[src/rtl/apb_arb_pkg.sv]
// apb_arb_pkg: shared FSM state type, strobe masks and requester indices for apb_arbiter
package apb_arb_pkg;
  typedef enum logic [1:0] {IDLE, SETUP, ACCESS} state_t;
  localparam logic [3:0] STRB_BYTE = 4'b0001;
  localparam logic [3:0] STRB_HALF = 4'b0011;
  localparam logic [3:0] STRB_WORD = 4'b1111;
  localparam int REQ_CPU = 0;
  localparam int REQ_DBG = 1;
endpackage

[src/rtl/rr_arb2.sv]
// rr_arb2: two-way round-robin selector; on a tie the requester that did not win last time is chosen
module rr_arb2 (
  input  logic [1:0] i_valid,
  input  logic       i_last,
  output logic [1:0] o_grant
);
  assign o_grant = (&i_valid) ? (i_last ? 2'b01 : 2'b10) : i_valid;
endmodule

[src/rtl/apb_arbiter.sv]
// apb_arbiter: two-requester arbiter that sequences APB SETUP/ACCESS; define APB_TIMEOUT_EN to bound ACCESS wait states
module apb_arbiter
  import apb_arb_pkg::*;
#(
  parameter int ADDR_W         = 32,
  parameter int DATA_W         = 32,
  parameter int TIMEOUT_CYCLES = 255
) (
  input  logic                clk,
  input  logic                rts,
  input  logic [1:0]          req_valid,
  input  logic [ADDR_W-1:0]   req_addr0,
  input  logic [ADDR_W-1:0]   req_addr1,
  input  logic [DATA_W-1:0]   req_wdata0,
  input  logic [DATA_W-1:0]   req_wdata1,
  input  logic [1:0]          req_wr,
  input  logic [DATA_W/8-1:0] req_size0,
  input  logic [DATA_W/8-1:0] req_size1,
  output logic [1:0]          req_gnt,
  output logic [1:0]          req_done,
  output logic [DATA_W-1:0]   req_rdata,
  output logic                req_err,
  output logic [ADDR_W-1:0]   paddr,
  output logic [DATA_W-1:0]   pwdata,
  output logic                pwrite,
  output logic [DATA_W/8-1:0] pstrb,
  output logic                psel,
  output logic                penable,
  input  logic [DATA_W-1:0]   prdata,
  input  logic                pready,
  input  logic                pslverr
);
  state_t              r_state;
  logic                r_last;
  logic [1:0]          r_done;
  logic [DATA_W-1:0]   r_rdata;
  logic                r_err;
  logic [ADDR_W-1:0]   r_paddr;
  logic [DATA_W-1:0]   r_pwdata;
  logic                r_pwrite;
  logic [DATA_W/8-1:0] r_pstrb;
  logic                r_psel;
  logic                r_penable;
  logic [1:0]          w_rr;
  logic [1:0]          w_gnt;
  logic                w_dbg;
`ifdef APB_TIMEOUT_EN
  localparam int CW = 16;
  logic [CW-1:0]       r_cnt;
`else
  localparam int unused_timeout = TIMEOUT_CYCLES;
`endif

  rr_arb2 u_rr (
    .i_valid (req_valid),
    .i_last  (r_last),
    .o_grant (w_rr)
  );

  assign w_gnt = (r_state == IDLE) ? w_rr : 2'b00;
  assign w_dbg = w_gnt[REQ_DBG];

  // Sequencer: accept in IDLE, SETUP for one cycle, then ACCESS until pready (or timeout); owner is the last winner
  always_ff @(posedge clk or posedge rts) begin
    if (rts) begin
      r_state   <= IDLE;
      r_last    <= 1'b1;
      r_done    <= '0;
      r_rdata   <= '0;
      r_err     <= 1'b0;
      r_paddr   <= '0;
      r_pwdata  <= '0;
      r_pwrite  <= 1'b0;
      r_pstrb   <= '0;
      r_psel    <= 1'b0;
      r_penable <= 1'b0;
`ifdef APB_TIMEOUT_EN
      r_cnt     <= '0;
`endif
    end else begin
      r_done <= '0;
      case (r_state)
        IDLE: if (|w_gnt) begin
          r_paddr   <= w_dbg ? req_addr1 : req_addr0;
          r_pwdata  <= w_dbg ? req_wdata1 : req_wdata0;
          r_pstrb   <= w_dbg ? req_size1 : req_size0;
          r_pwrite  <= w_dbg ? req_wr[REQ_DBG] : req_wr[REQ_CPU];
          r_psel    <= 1'b1;
          r_penable <= 1'b0;
          r_last    <= w_dbg;
          r_state   <= SETUP;
        end
        SETUP: begin
          r_penable <= 1'b1;
          r_state   <= ACCESS;
`ifdef APB_TIMEOUT_EN
          r_cnt     <= '0;
`endif
        end
        ACCESS: begin
          if (pready) begin
            r_done    <= r_last ? 2'b10 : 2'b01;
            r_rdata   <= r_pwrite ? '0 : prdata;
            r_err     <= pslverr;
            r_psel    <= 1'b0;
            r_penable <= 1'b0;
            r_state   <= IDLE;
          end
`ifdef APB_TIMEOUT_EN
          else if (r_cnt == CW'(TIMEOUT_CYCLES - 1)) begin
            r_done    <= r_last ? 2'b10 : 2'b01;
            r_rdata   <= '0;
            r_err     <= 1'b1;
            r_psel    <= 1'b0;
            r_penable <= 1'b0;
            r_state   <= IDLE;
          end else begin
            r_cnt     <= r_cnt + 1'b1;
          end
`endif
        end
        default: r_state <= IDLE;
      endcase
    end
  end

  assign req_gnt   = w_gnt;
  assign req_done  = r_done;
  assign req_rdata = r_rdata;
  assign req_err   = r_err;
  assign paddr     = r_paddr;
  assign pwdata    = r_pwdata;
  assign pwrite    = r_pwrite;
  assign pstrb     = r_pstrb;
  assign psel      = r_psel;
  assign penable   = r_penable;
endmodule

[config.mk]
export PLATFORM = asap7
export DESIGN_NAME = apb_arbiter
export DESIGN_NICKNAME = d
export VERILOG_FILES = /design/src/rtl/apb_arb_pkg.sv /design/src/rtl/rr_arb2.sv /design/src/rtl/apb_arbiter.sv
export SDC_FILE = /design/constraint.sdc
export NUM_CORES = 1
export LEC_CHECK = 0
export BUFFER_PORTS_ARGS = -buffer_cell BUFx2_ASAP7_75t_R
export CAP_MARGIN = 15
export CORE_MARGIN = 1
export CORE_UTILIZATION = 45
export CORNER = WC
export CTS_BUF_LIST = BUFx2_ASAP7_75t_R BUFx4_ASAP7_75t_R BUFx8_ASAP7_75t_R
export CTS_CLUSTER_SIZE = 30
export DETAILED_ROUTE_END_ITERATION = 16
export HOLD_SLACK_MARGIN = 10.0
export PLACE_DENSITY = 0.78
export SLEW_MARGIN = 20
export SYNTH_ARGS = -nofsm -noshare
export SYNTH_HDL_FRONTEND = slang
export SYNTH_SLANG_ARGS = --single-unit
[constraint.sdc]
# times in ps, capacitances in fF
create_clock -name clk -period 625 [get_ports clk]
set_input_delay 31.25 -clock clk [delete_from_list [all_inputs] [get_ports clk]]
set_output_delay 31.25 -clock clk [all_outputs]
set_load 1 [all_outputs]
# Yosys cells after proc, flatten, opt, wreduce, memory -nomap -nowiden
# Cells that the tools add are included.
[word_totals] ff_bits=109 in_bits=176
[op_classes] n_reduce_logical=10 n_eq_ne=4 mux=19
[ops] cell="$mux 32" n=3
[ops] cell="$mux 2" n=8
[ops] cell="$reduce_and 2->1" n=4
[ops] cell="$pmux 2 s3" n=1
[ops] cell="$reduce_and 3->1" n=2
[ops] cell="$mux 1" n=4
[ops] cell="$mux 4" n=1
[ops] cell="$pmux 1 s3" n=1
[ops] cell="$reduce_bool 3->1" n=1
[ops] cell="$eq 2x1->1 const B" n=1
[ops] cell="$eq 2x2->1 const B" n=1
[ops] cell="$logic_not 2->1" n=1
[ops] cell="$ne 2x1->1 const B" n=1
[ops] cell="$ne 2x2->1 const B" n=1
[ops] cell="$pmux 1 s2" n=1
[ops] cell="$reduce_bool 2->1" n=1
[ops] cell="$reduce_or 2->1" n=1

# Logic depth before layout (Yosys ltp)
# Gate-level depths: netlist of the first run.
[depth] word_depth=6 ltp_mapped=8 ltp_nobuf=5

# Hierarchy
# Synthesis of the first run repeated with hierarchy kept, for this count alone.
[hier_totals] hier_cells=630 area_unflattened_um2=85.147
[by_module_without_submodules] module="apb_arbiter" instances=1 area_each_um2=84.870 cells_each=627 seq_area_each_um2=41.320
[by_module_without_submodules] module="rr_arb2" instances=1 area_each_um2=0.277 cells_each=3 seq_area_each_um2=0.000

# Worst setup path before layout of the first run
# OpenSTA, ideal clock, no wires.
[synth_path] path_kind="reg2reg" startpoint="register r_state[0]" endpoint="register r_paddr[0], in the netlist paddr[0]" path_stages_with_launch=9 t_arrival_ps=387.3 slack_ps=227.1 path_buffers=3 cell_sequence="DFFASRHQNx1 NAND3x1 AO21x2 BUFx6f INVx3 BUFx2 OR3x1 OA211x2 BUFx6f"
[synth_via] elab_chain_cells=4 word_cells_on_any_way=5 cone_classes="mux (2); reduce/logical (3)"
[synth_lines] item="from (decl)" line_no="apb_arbiter.sv:33" source="state_t r_state;"
[synth_lines] item="from (signal assigned)" line_no="apb_arbiter.sv:66" source="r_state <= IDLE;"
[synth_lines] item="from (signal assigned)" line_no="apb_arbiter.sv:91" source="r_state <= SETUP;"
[synth_lines] item="from (signal assigned)" line_no="apb_arbiter.sv:95" source="r_state <= ACCESS;"
[synth_lines] item="$logic_not 2->1 *" line_no="apb_arbiter.sv:60, apb_arbiter.sv:82"
[synth_lines] item="$mux 2" line_no="apb_arbiter.sv:60" source="assign w_gnt = (r_state == IDLE) ? w_rr : 2'b00;"
[synth_lines] item="$reduce_or 2->1" line_no="apb_arbiter.sv:83" source="IDLE: if (|w_gnt) begin"
[synth_lines] item="$reduce_and 2->1 (no source line)"
[synth_lines] item="to (signal assigned)" line_no="apb_arbiter.sv:84" source="r_paddr <= w_dbg ? req_addr1 : req_addr0;"
[synth_lines] item="to (decl)" line_no="apb_arbiter.sv:38" source="logic [ADDR_W-1:0] r_paddr;"
# Every way passes the cells marked *; elsewhere a longest branch is shown, timed or not.
# A chain may end at the register's enable or synchronous reset.

# Worst setup path in the final report of the first run
[layout_path] startpoint="register r_state[1]" endpoint="register r_paddr[28], in the netlist paddr[28]"
# Same word-level chain as after synthesis.

==> results of run 1 <==
==> through the flow <==
| step | utilization [%] | std cells |
|---|---|---|
| after floorplan | - | 736 |
| after global placement | 53.5 | 1013 |
| after detailed placement | 53.8 | 1015 |
| after CTS | 62.7 | 1238 |
| after global routing | 63.8 | 1249 |
| final | 63.8 | 1249 |
==> synth_stat cells (2+ instances only) <==
master	count	share of area (%)
INVx1	113	5.6
OA211x2	70	9.2
AND2x2	3	0.30
BUFx2	31	2.6
BUFx6f	82	14
AO21x1	34	3.4
OR3x1	139	14
BUFx3	2	0.20
OAI21x1	2	0.26
DFFASRHQNx1	109	47
AND3x1	34	3.4
==> repair_timing <==
action | in CTS | in global routing
setup buffers | 0 | 0
hold buffers | 207 | 5
endpoints found under the hold margin | 166 | 19
setup endpoints to repair | 0 | 0
==> worst paths after layout <==
| kind | start | end | depth (start not counted) |
|---|---|---|---|
| worst max-delay path | r_state[1] | paddr[28] | 6 |
| worst min-delay path | rts | req_rdata[27] | 5 |
| worst max register to register | r_state[1] | paddr[28] | 6 |
| worst min register to register | r_last | r_last | 1 |
| max in group asynchronous | rts | r_state[1] | 8 |
| min in group clk | prdata[6] | req_rdata[6] | 5 |
==> metal layers <==
metal  share of wire [%]  wire [um]
M2                    31        742
M4                    16        387
M3                    45       1070
M7                     0          0
M5                   6.7        159
M6                     0          0
==> power by group <==
| group | total, mW | switching, mW | internal (mW) |
|---|---|---|---|
| Clock | 0.0890 | 0.0613 | 0.0276 |
| Sequential | 0.290 | 0.0239 | 0.266 |
| Combinational | 0.503 | 0.224 | 0.278 |
| Total | 0.883 | 0.309 | 0.572 |
==> final cells by class <==
class / count / area, um2 / area share [%]
Sequential cell: 109 / 41.3 / 33.6
Timing Repair Buffer: 511 / 39.0 / 31.8
Multi-Input combinational cell: 288 / 27.5 / 22.4
Inverter: 114 / 5.09 / 4.14
Tie cell: 109 / 4.77 / 3.88
Tap cell: 102 / 2.97 / 2.42
Clock inverter: 7 / 1.22 / 0.997
Clock buffer: 9 / 0.919 / 0.748
==> critical path, cell delays in order, from the launching register on <==
cell	delay (ps)
DFFASRHQNx1	131
AND2x4	51
OAI21x1	41
BUFx5	116
OR3x1	52
OA211x2	39
BUFx2	26
==> state kept, by name, indices dropped and copies added (netlist names) <==
name	count
psel	1
pstrb	4
req_done	2
penable	1
r_last	1
req_err	1
r_state	2
pwrite	1
pwdata	32
paddr	32
req_rdata	32
==> cells by family (layout without fill, tap and decap cells) <==
| kind of cell | count (synthesis) | after routing | synth area share (%) |
|---|---|---|---|
| other | 1 | 109 | 0.0494 |
| buffers and inverters | 230 | 641 | 22.2 |
| AOI/OAI and AO/OA | 109 | 109 | 13.2 |
| and+or+nand+nor | 179 | 179 | 17.8 |
| DFF | 109 | 109 | 46.7 |
==> impl_metrics.tcl, run 1 <==
set metrics [dict create \
    ys_types 20 \
    startpoint_type "flip-flop" \
    synth-seq-cells 109 \
    cap_violations 0 \
    clk_path_buf_depth 2 \
    finalHoldViolCount 0 \
    grt_pass1_vias 7417 \
    die_w_um 16.0 \
    outcome "finished clean" \
    finalPower_mw 0.883 \
    die_h_um 16.0 \
    ctsHtreeMaxLevel 3 \
    slew_headroom_pct 40.9 \
    cp-end-kind "flip-flop" \
    fp.dieArea_um2 257 \
    clkSinkCount 109 \
    wl_per_cell_um 1.89 \
    synth_flop_cell "DFFASRHQNx1" \
    diodes 0 \
    syn-instance-count 628 \
    power-per-cell-area_nw_per_um2 7190 \
    crit_type "flip-flop to flip-flop" \
    vias 7915 \
    cp.arrival_ps 587 \
    row_count 51 \
    fillers 1011 \
    finClkSkew_ps 7.83 \
    synth_area_um2 88.5 \
    period_share_pct 82.1 \
    path_max_fanout 76 \
    ys_async_sr_fraction_pct 100 \
    r2r_slack_ps 112 \
    drt_iter0_drc 130 \
    dpl_cell_area_um2 104 \
    grt_use_m4_pct 5.07 \
    syn2layout_area_growth_pct 38.8 \
    vias_per_cell 6.34 \
    grt_max_degree 77 \
    numPortBuffers 283 \
    postRouteAntennaNets 0 \
    layout_common_cells "BUFx2, OR3x1, INVx1" \
    cts.reportedPaths.clkPinSlew_ps 50 \
    cts_resized 0 \
    pre_cts_ws_ps 149 \
    io_pins 284 \
    grt_overflow 0 \
    max_freq_mhz 1950 \
    grt_use_m3_pct 20.4 \
    irDropWorstVdd_mv 2.21 \
    drv_slew 0 \
    mostFrequentLayoutCell "BUFx2" \
    drt_first_pass_iters 4 \
    busiest_layer "M2" \
    coreArea_um2 193 \
    yosys_warnings 1 \
    start_util_pct 46.0 \
    fin_nets 1318 \
    fin_crit_ps 513 \
    cts_buffers 9 \
    use_m2_pct 23.6 \
    drc 0 \
    hold_path_class "primary input to asynchronous set/reset pin" \
    worst_pin_slew_ps 189 \
    hold_ws_ps 16.3 \
    required_ps 699 \
    final_cell_area_um2 123 \
    rsz0062_at_grt "false" \
    post-route-worst-setup-slack_ps 112 \
    power.leakage_nw 1220 \
    clk_latency_ps 100 \
    grt_usage_pct 10.9 \
    cts_tree "built" \
    setup_viol 0 \
    grt_pass1_wl_um 3660 \
    drive_above_1_share_pct 52.9 \
    place_congestion 0.569 \
    root_buffer "BUFx4" \
    synth_area_per_cell_um2 0.141 \
    hpwl_um 1540 \
    yosysSeqAreaShare_pct 46.7 \
    tns_ps 0 \
    wirelength_um 2360 \
]
Power figures use the tool's default switching activity.
==> run 2: changes to the inputs <==
--- a/config.mk
+++ b/config.mk
@@ -14,7 +14,7 @@
 export CTS_CLUSTER_SIZE = 30
 export DETAILED_ROUTE_END_ITERATION = 16
 export HOLD_SLACK_MARGIN = 10.0
-export PLACE_DENSITY = 0.78
+export PLACE_DENSITY = 0.75
 export SLEW_MARGIN = 20
 export SYNTH_ARGS = -nofsm -noshare
 export SYNTH_HDL_FRONTEND = slang
==> constraint.sdc (replaced) <==
# times in ps, capacitances in fF
create_clock -name clk -period 520 [get_ports clk]
set_input_delay 26 -clock clk [delete_from_list [all_inputs] [get_ports clk]]
set_output_delay 26 -clock clk [all_outputs]
set_load 1 [all_outputs]
==> impl_metrics.tcl, run 2 (synthesis gave the netlist of run 1 again) <==
set metrics [dict create \
    outcome "finished clean" \
    rsz0062_at_grt "false" \
    period_share_pct 91.3 \
    cap_violations 0 \
    hpwl_um 1550 \
    layout_common_cells "BUFx2, OR3x1, INVx1" \
    tns_ps 0 \
    cp-end-kind "flip-flop" \
    grt_max_degree 80 \
    start_util_pct 46.0 \
    die_h_um 16.0 \
    fin_crit_ps 475 \
    mostFrequentLayoutCell "BUFx2" \
    finClkSkew_ps 9.78 \
    grt_pass1_wl_um 3710 \
    irDropWorstVdd_mv 3.12 \
    die_w_um 16.0 \
    grt_usage_pct 11.1 \
    io_pins 284 \
    postCtsSetupBuffers 0 \
    required_ps 591 \
    drt_first_pass_iters 4 \
    r2r_slack_ps 45 \
    grt_use_m3_pct 21.6 \
    use_m2_pct 22.9 \
    root_buffer "BUFx4" \
    cts.reportedPaths.clkPinSlew_ps 55 \
    vias_per_cell 6.25 \
    wl_per_cell_um 1.90 \
    grt_overflow 0 \
    drc 0 \
    grt_use_m4_pct 4.02 \
    cts_resized 0 \
    finalHoldViolCount 0 \
    clk_path_buf_depth 2 \
    coreArea_um2 193 \
    fillers 954 \
    hold_path_class "primary input to flip-flop" \
    cts_buffers 9 \
    slew_headroom_pct 33.4 \
    place_congestion 0.571 \
    numPortBuffers 283 \
    power-per-cell-area_nw_per_um2 8610 \
    worst_pin_slew_ps 213 \
    syn2layout_area_growth_pct 38.0 \
    drt_iter0_drc 209 \
    clk_latency_ps 101 \
    row_count 51 \
    cp.arrival_ps 546 \
    fp.dieArea_um2 257 \
    diodes 0 \
    path_max_fanout 79 \
    startpoint_type "flip-flop" \
    final_cell_area_um2 122 \
    power.leakage_nw 1180 \
    cts_tree "built" \
    max_freq_mhz 2110 \
    ctsHtreeMaxLevel 3 \
    finalPower_mw 1.05 \
    grt_pass1_vias 7608 \
    drive_above_1_share_pct 53.2 \
    dpl_cell_area_um2 104 \
    crit_type "flip-flop to flip-flop" \
    fin_nets 1326 \
    busiest_layer "M2" \
    setup_viol 0 \
    vias 7859 \
    clkSinkCount 109 \
    drv_slew 0 \
    wirelength_um 2390 \
    postRouteAntennaNets 0 \
]
==> run 2: worst max-delay path, stage by stage, from the launching register on <==
cell and delay, ps:
DFFASRHQNx1 130, AND2x4 51, OAI21x1 23, BUFx5 100, OR3x1 52, OA211x2 40, BUFx2 27
==> run 2: layout make-up <==
cell class | instances | area [um2] | share of cell area [%]
inverters | 114 | 5.09 | 4.16
repair buffers | 519 | 38.2 | 31.3
flip-flops and latches | 109 | 41.3 | 33.8
tie cells | 109 | 4.77 | 3.90
well taps | 102 | 2.97 | 2.43
clock inverters | 7 | 1.43 | 1.17
clock buffers | 9 | 0.919 | 0.752
multi-input cells | 288 | 27.5 | 22.5
==> run 2: what timing repair did <==
item	4_1_cts	5_1_grt
endpoints found under the hold margin	160	10
hold buffers	209	13
endpoints found under the setup margin	0	0
==> run 2: report_power, final <==
group	switching, mW	internal [mW]
Combinational	0.271	0.323
Sequential	0.0277	0.320
Clock	0.0750	0.0342
Total	0.374	0.677
==> run 2: path summary, 6_finish.rpt <==
kind,end,cells past startpoint,start
max,pstrb[0],6,r_state[1]
min,req_rdata[6],5,prdata[6]
max reg2reg,pstrb[0],6,r_state[1]
min reg2reg,req_rdata[10],2,req_rdata[10]
max in group asynchronous,pwdata[21],5,rts
min in group asynchronous,pwdata[26],4,rts
==> run 2: stage by stage <==
step / hold WS [ps] / std cells / util, % / setup slack [ps]
after detailed placement: 80.1 / 1019 / 53.8 / 90.0
after CTS: -2.78 / 1244 / 63.0 / 57.5
final: 15.7 / 1257 / 63.4 / 45.4
after global placement: 79.8 / 1019 / 53.8 / 97.0
after floorplan: 53.1 / 736 / - / 122
after global routing: 9.11 / 1257 / 63.4 / 31.1
==> run 2: layer usage <==
metal  share of wire [%]  routed length, um  vias up
M1                     -                  -     2945
M2                    31                745     4064
M3                    47               1130      665
M4                    13                314      185
M5                   8.6                207        0
M6                     0                  0        0
M7                     0                  0        -
==> run 3: changes to the inputs <==
--- a/config.mk
+++ b/config.mk
@@ -7,6 +7,7 @@
 export LEC_CHECK = 0
 export BUFFER_PORTS_ARGS = -buffer_cell BUFx2_ASAP7_75t_R
 export CAP_MARGIN = 15
+export CORE_ASPECT_RATIO = 0.8
 export CORE_MARGIN = 1
 export CORE_UTILIZATION = 45
 export CORNER = WC
==> impl_metrics.tcl, run 3 (synthesis gave the netlist of run 1 again) <==
set metrics [dict create \
    pwr-share-seq_pct 33.8 \
    drc 0 \
    dpl_cell_area_um2 104 \
    fp.dieArea_um2 257 \
    postCtsSetupBuffers 0 \
    power-per-cell-area_nw_per_um2 8540 \
    path_max_fanout 39 \
    crit_chain "NAND3x1 > AO21x2 > INVx3 > BUFx6f > OR3x1 > OA211x2 > BUFx2" \
    period_share_pct 92.1 \
    max_freq_mhz 2090 \
    cp.arrival_ps 548 \
    finalPower_mw 1.04 \
    clkSinkCount 109 \
    place_inst 1010 \
    hp-start "req_valid[1]" \
    grt_max_degree 74 \
    cap_violations 0 \
    critPathTopFamily "buffers and inverters" \
    finalHoldViolCount 0 \
    postRouteAntennaNets 0 \
    p_clk_share_pct 9.5 \
    vias 7898 \
    start_util_pct 45.7 \
    final_cell_area_um2 122 \
    place_congestion 0.564 \
    grt_overflow 0 \
    ctsHtreeMaxLevel 3 \
    syn2layout_area_growth_pct 37.4 \
    p_sw_share_pct 34.9 \
    cts_tree "built" \
    layout_common_cells "BUFx2, OR3x1, INVx1" \
    crit_path_top_delay_cell "DFFASRHQNx1" \
    p_sw_mw 0.363 \
    drt_iter0_drc 163 \
    use_m2_pct 24.4 \
    instances_no_fill 1240 \
    die_w_um 17.7 \
    vias_per_cell 6.37 \
    power.leakage_nw 1180 \
    coreArea_um2 194 \
    mostFrequentLayoutCell "BUFx2" \
    row_count 46 \
    hold_path_class "primary input to flip-flop" \
    post-route-worst-setup-slack_ps 40.9 \
    diodes 0 \
    required_ps 589 \
    wl_per_cell_um 1.85 \
    fin_nets 1319 \
    slew_headroom_pct 37.2 \
    clk_latency_ps 98 \
    pre_cts_ws_ps 96.3 \
    numPortBuffers 283 \
    crit_start "r_state[1]" \
    clk_path_buf_depth 2 \
    grt_usage_pct 10.7 \
    grt_use_m4_pct 4.63 \
    startpoint_type "flip-flop" \
    io_pins 284 \
    drt_first_pass_iters 4 \
    cts.reportedPaths.clkPinSlew_ps 49 \
    wirelength_um 2300 \
    root_buffer "BUFx4" \
    power_frac_comb_pct 56.8 \
    finClkSkew_ps 7.29 \
    grt_use_m3_pct 19.9 \
    fin_crit_ps 479 \
    crit_type "flip-flop to flip-flop" \
    rr_startpoint "r_state[1]" \
    setup_viol 0 \
    cp-end-kind "flip-flop" \
    grt_pass1_vias 7370 \
    busiest_layer "M2" \
    drive_above_1_share_pct 53.0 \
    cts_buffers 9 \
    grt_pass1_wl_um 3600 \
    die_h_um 14.5 \
    p_int_mw 0.675 \
    worst_pin_slew_ps 201 \
    r2r_slack_ps 41 \
    path_buf_inv 3 \
    outcome "finished clean" \
    irDropWorstVdd_mv 2.88 \
    rsz0062_at_grt "false" \
    hpwl_um 1540 \
    tns_ps 0 \
    drv_slew 0 \
    slowest_delay_ps 124 \
]
==> run 3: changes by cell type in the layout (fill, tap and decap cells not counted), sizes merged <==
cell	before	now
BUF	528	522
CKINVDC	3	2
==> run 3: path summary, 6_finish.rpt <==
path | cells past startpoint | to
max in group asynchronous | 9 | pwdata[12]
max | 7 | pwdata[25]
min | 5 | r_last
min reg2reg | 1 | r_last
max reg2reg | 7 | pwdata[25]
min in group asynchronous | 6 | pwdata[23]
==> run 3: timing repair <==
action,CTS,global route
endpoints found under the setup margin,0,1
endpoints found under the hold margin,161,31
gates resized for setup,0,0
hold buffers,207,6
==> run 3: power groups by stage <==
| stage | clock network [mW] | registers, mW | logic, mW |
|---|---|---|---|
| final | 0.0982 | 0.351 | 0.590 |
| after detailed placement | 0 | 0.357 | 0.485 |
| after CTS | 0.100 | 0.350 | 0.583 |
| after global routing | 0.105 | 0.355 | 0.622 |
| after global placement | 0 | 0.355 | 0.481 |
| after floorplan | 0 | 0.352 | 0.583 |
==> run 3: metal layers <==
layer / wire length [um] / share of wire (%) / up-vias
M7: 0 / 0 / -
M6: 0 / 0 / 0
M5: 150 / 6.5 / 0
M4: 353 / 15 / 152
M3: 1030 / 45 / 745
M2: 765 / 33 / 4070
M1: - / - / 2931
==> run 3: cell type report <==
| cell class | instances | area, um2 |
|---|---|---|
| timing repair buffer | 512 | 38.3 |
| inverter | 114 | 5.09 |
| multi-input combinational | 288 | 27.5 |
| tie | 109 | 4.77 |
| clock buffer | 10 | 0.991 |
| sequential | 109 | 41.3 |
| fill | 933 | 72.2 |
| tap | 92 | 2.68 |
| clock inverter | 6 | 0.962 |
==> run 3: per-stage QoR <==
step | hold slack (ps) | util, %
after floorplan | 53.1 | -
after global placement | 79.4 | 53.4
after detailed placement | 80.2 | 53.4
after CTS | -0.0697 | 62.2
after global routing | 12.0 | 62.7
final | 18.5 | 62.7
==> run 3: worst min-delay path, cell delays in order <==
cell and delay, ps:
BUFx2 29, INVx1 13, OA211x2 38, BUFx2 27, OAI21x1 13
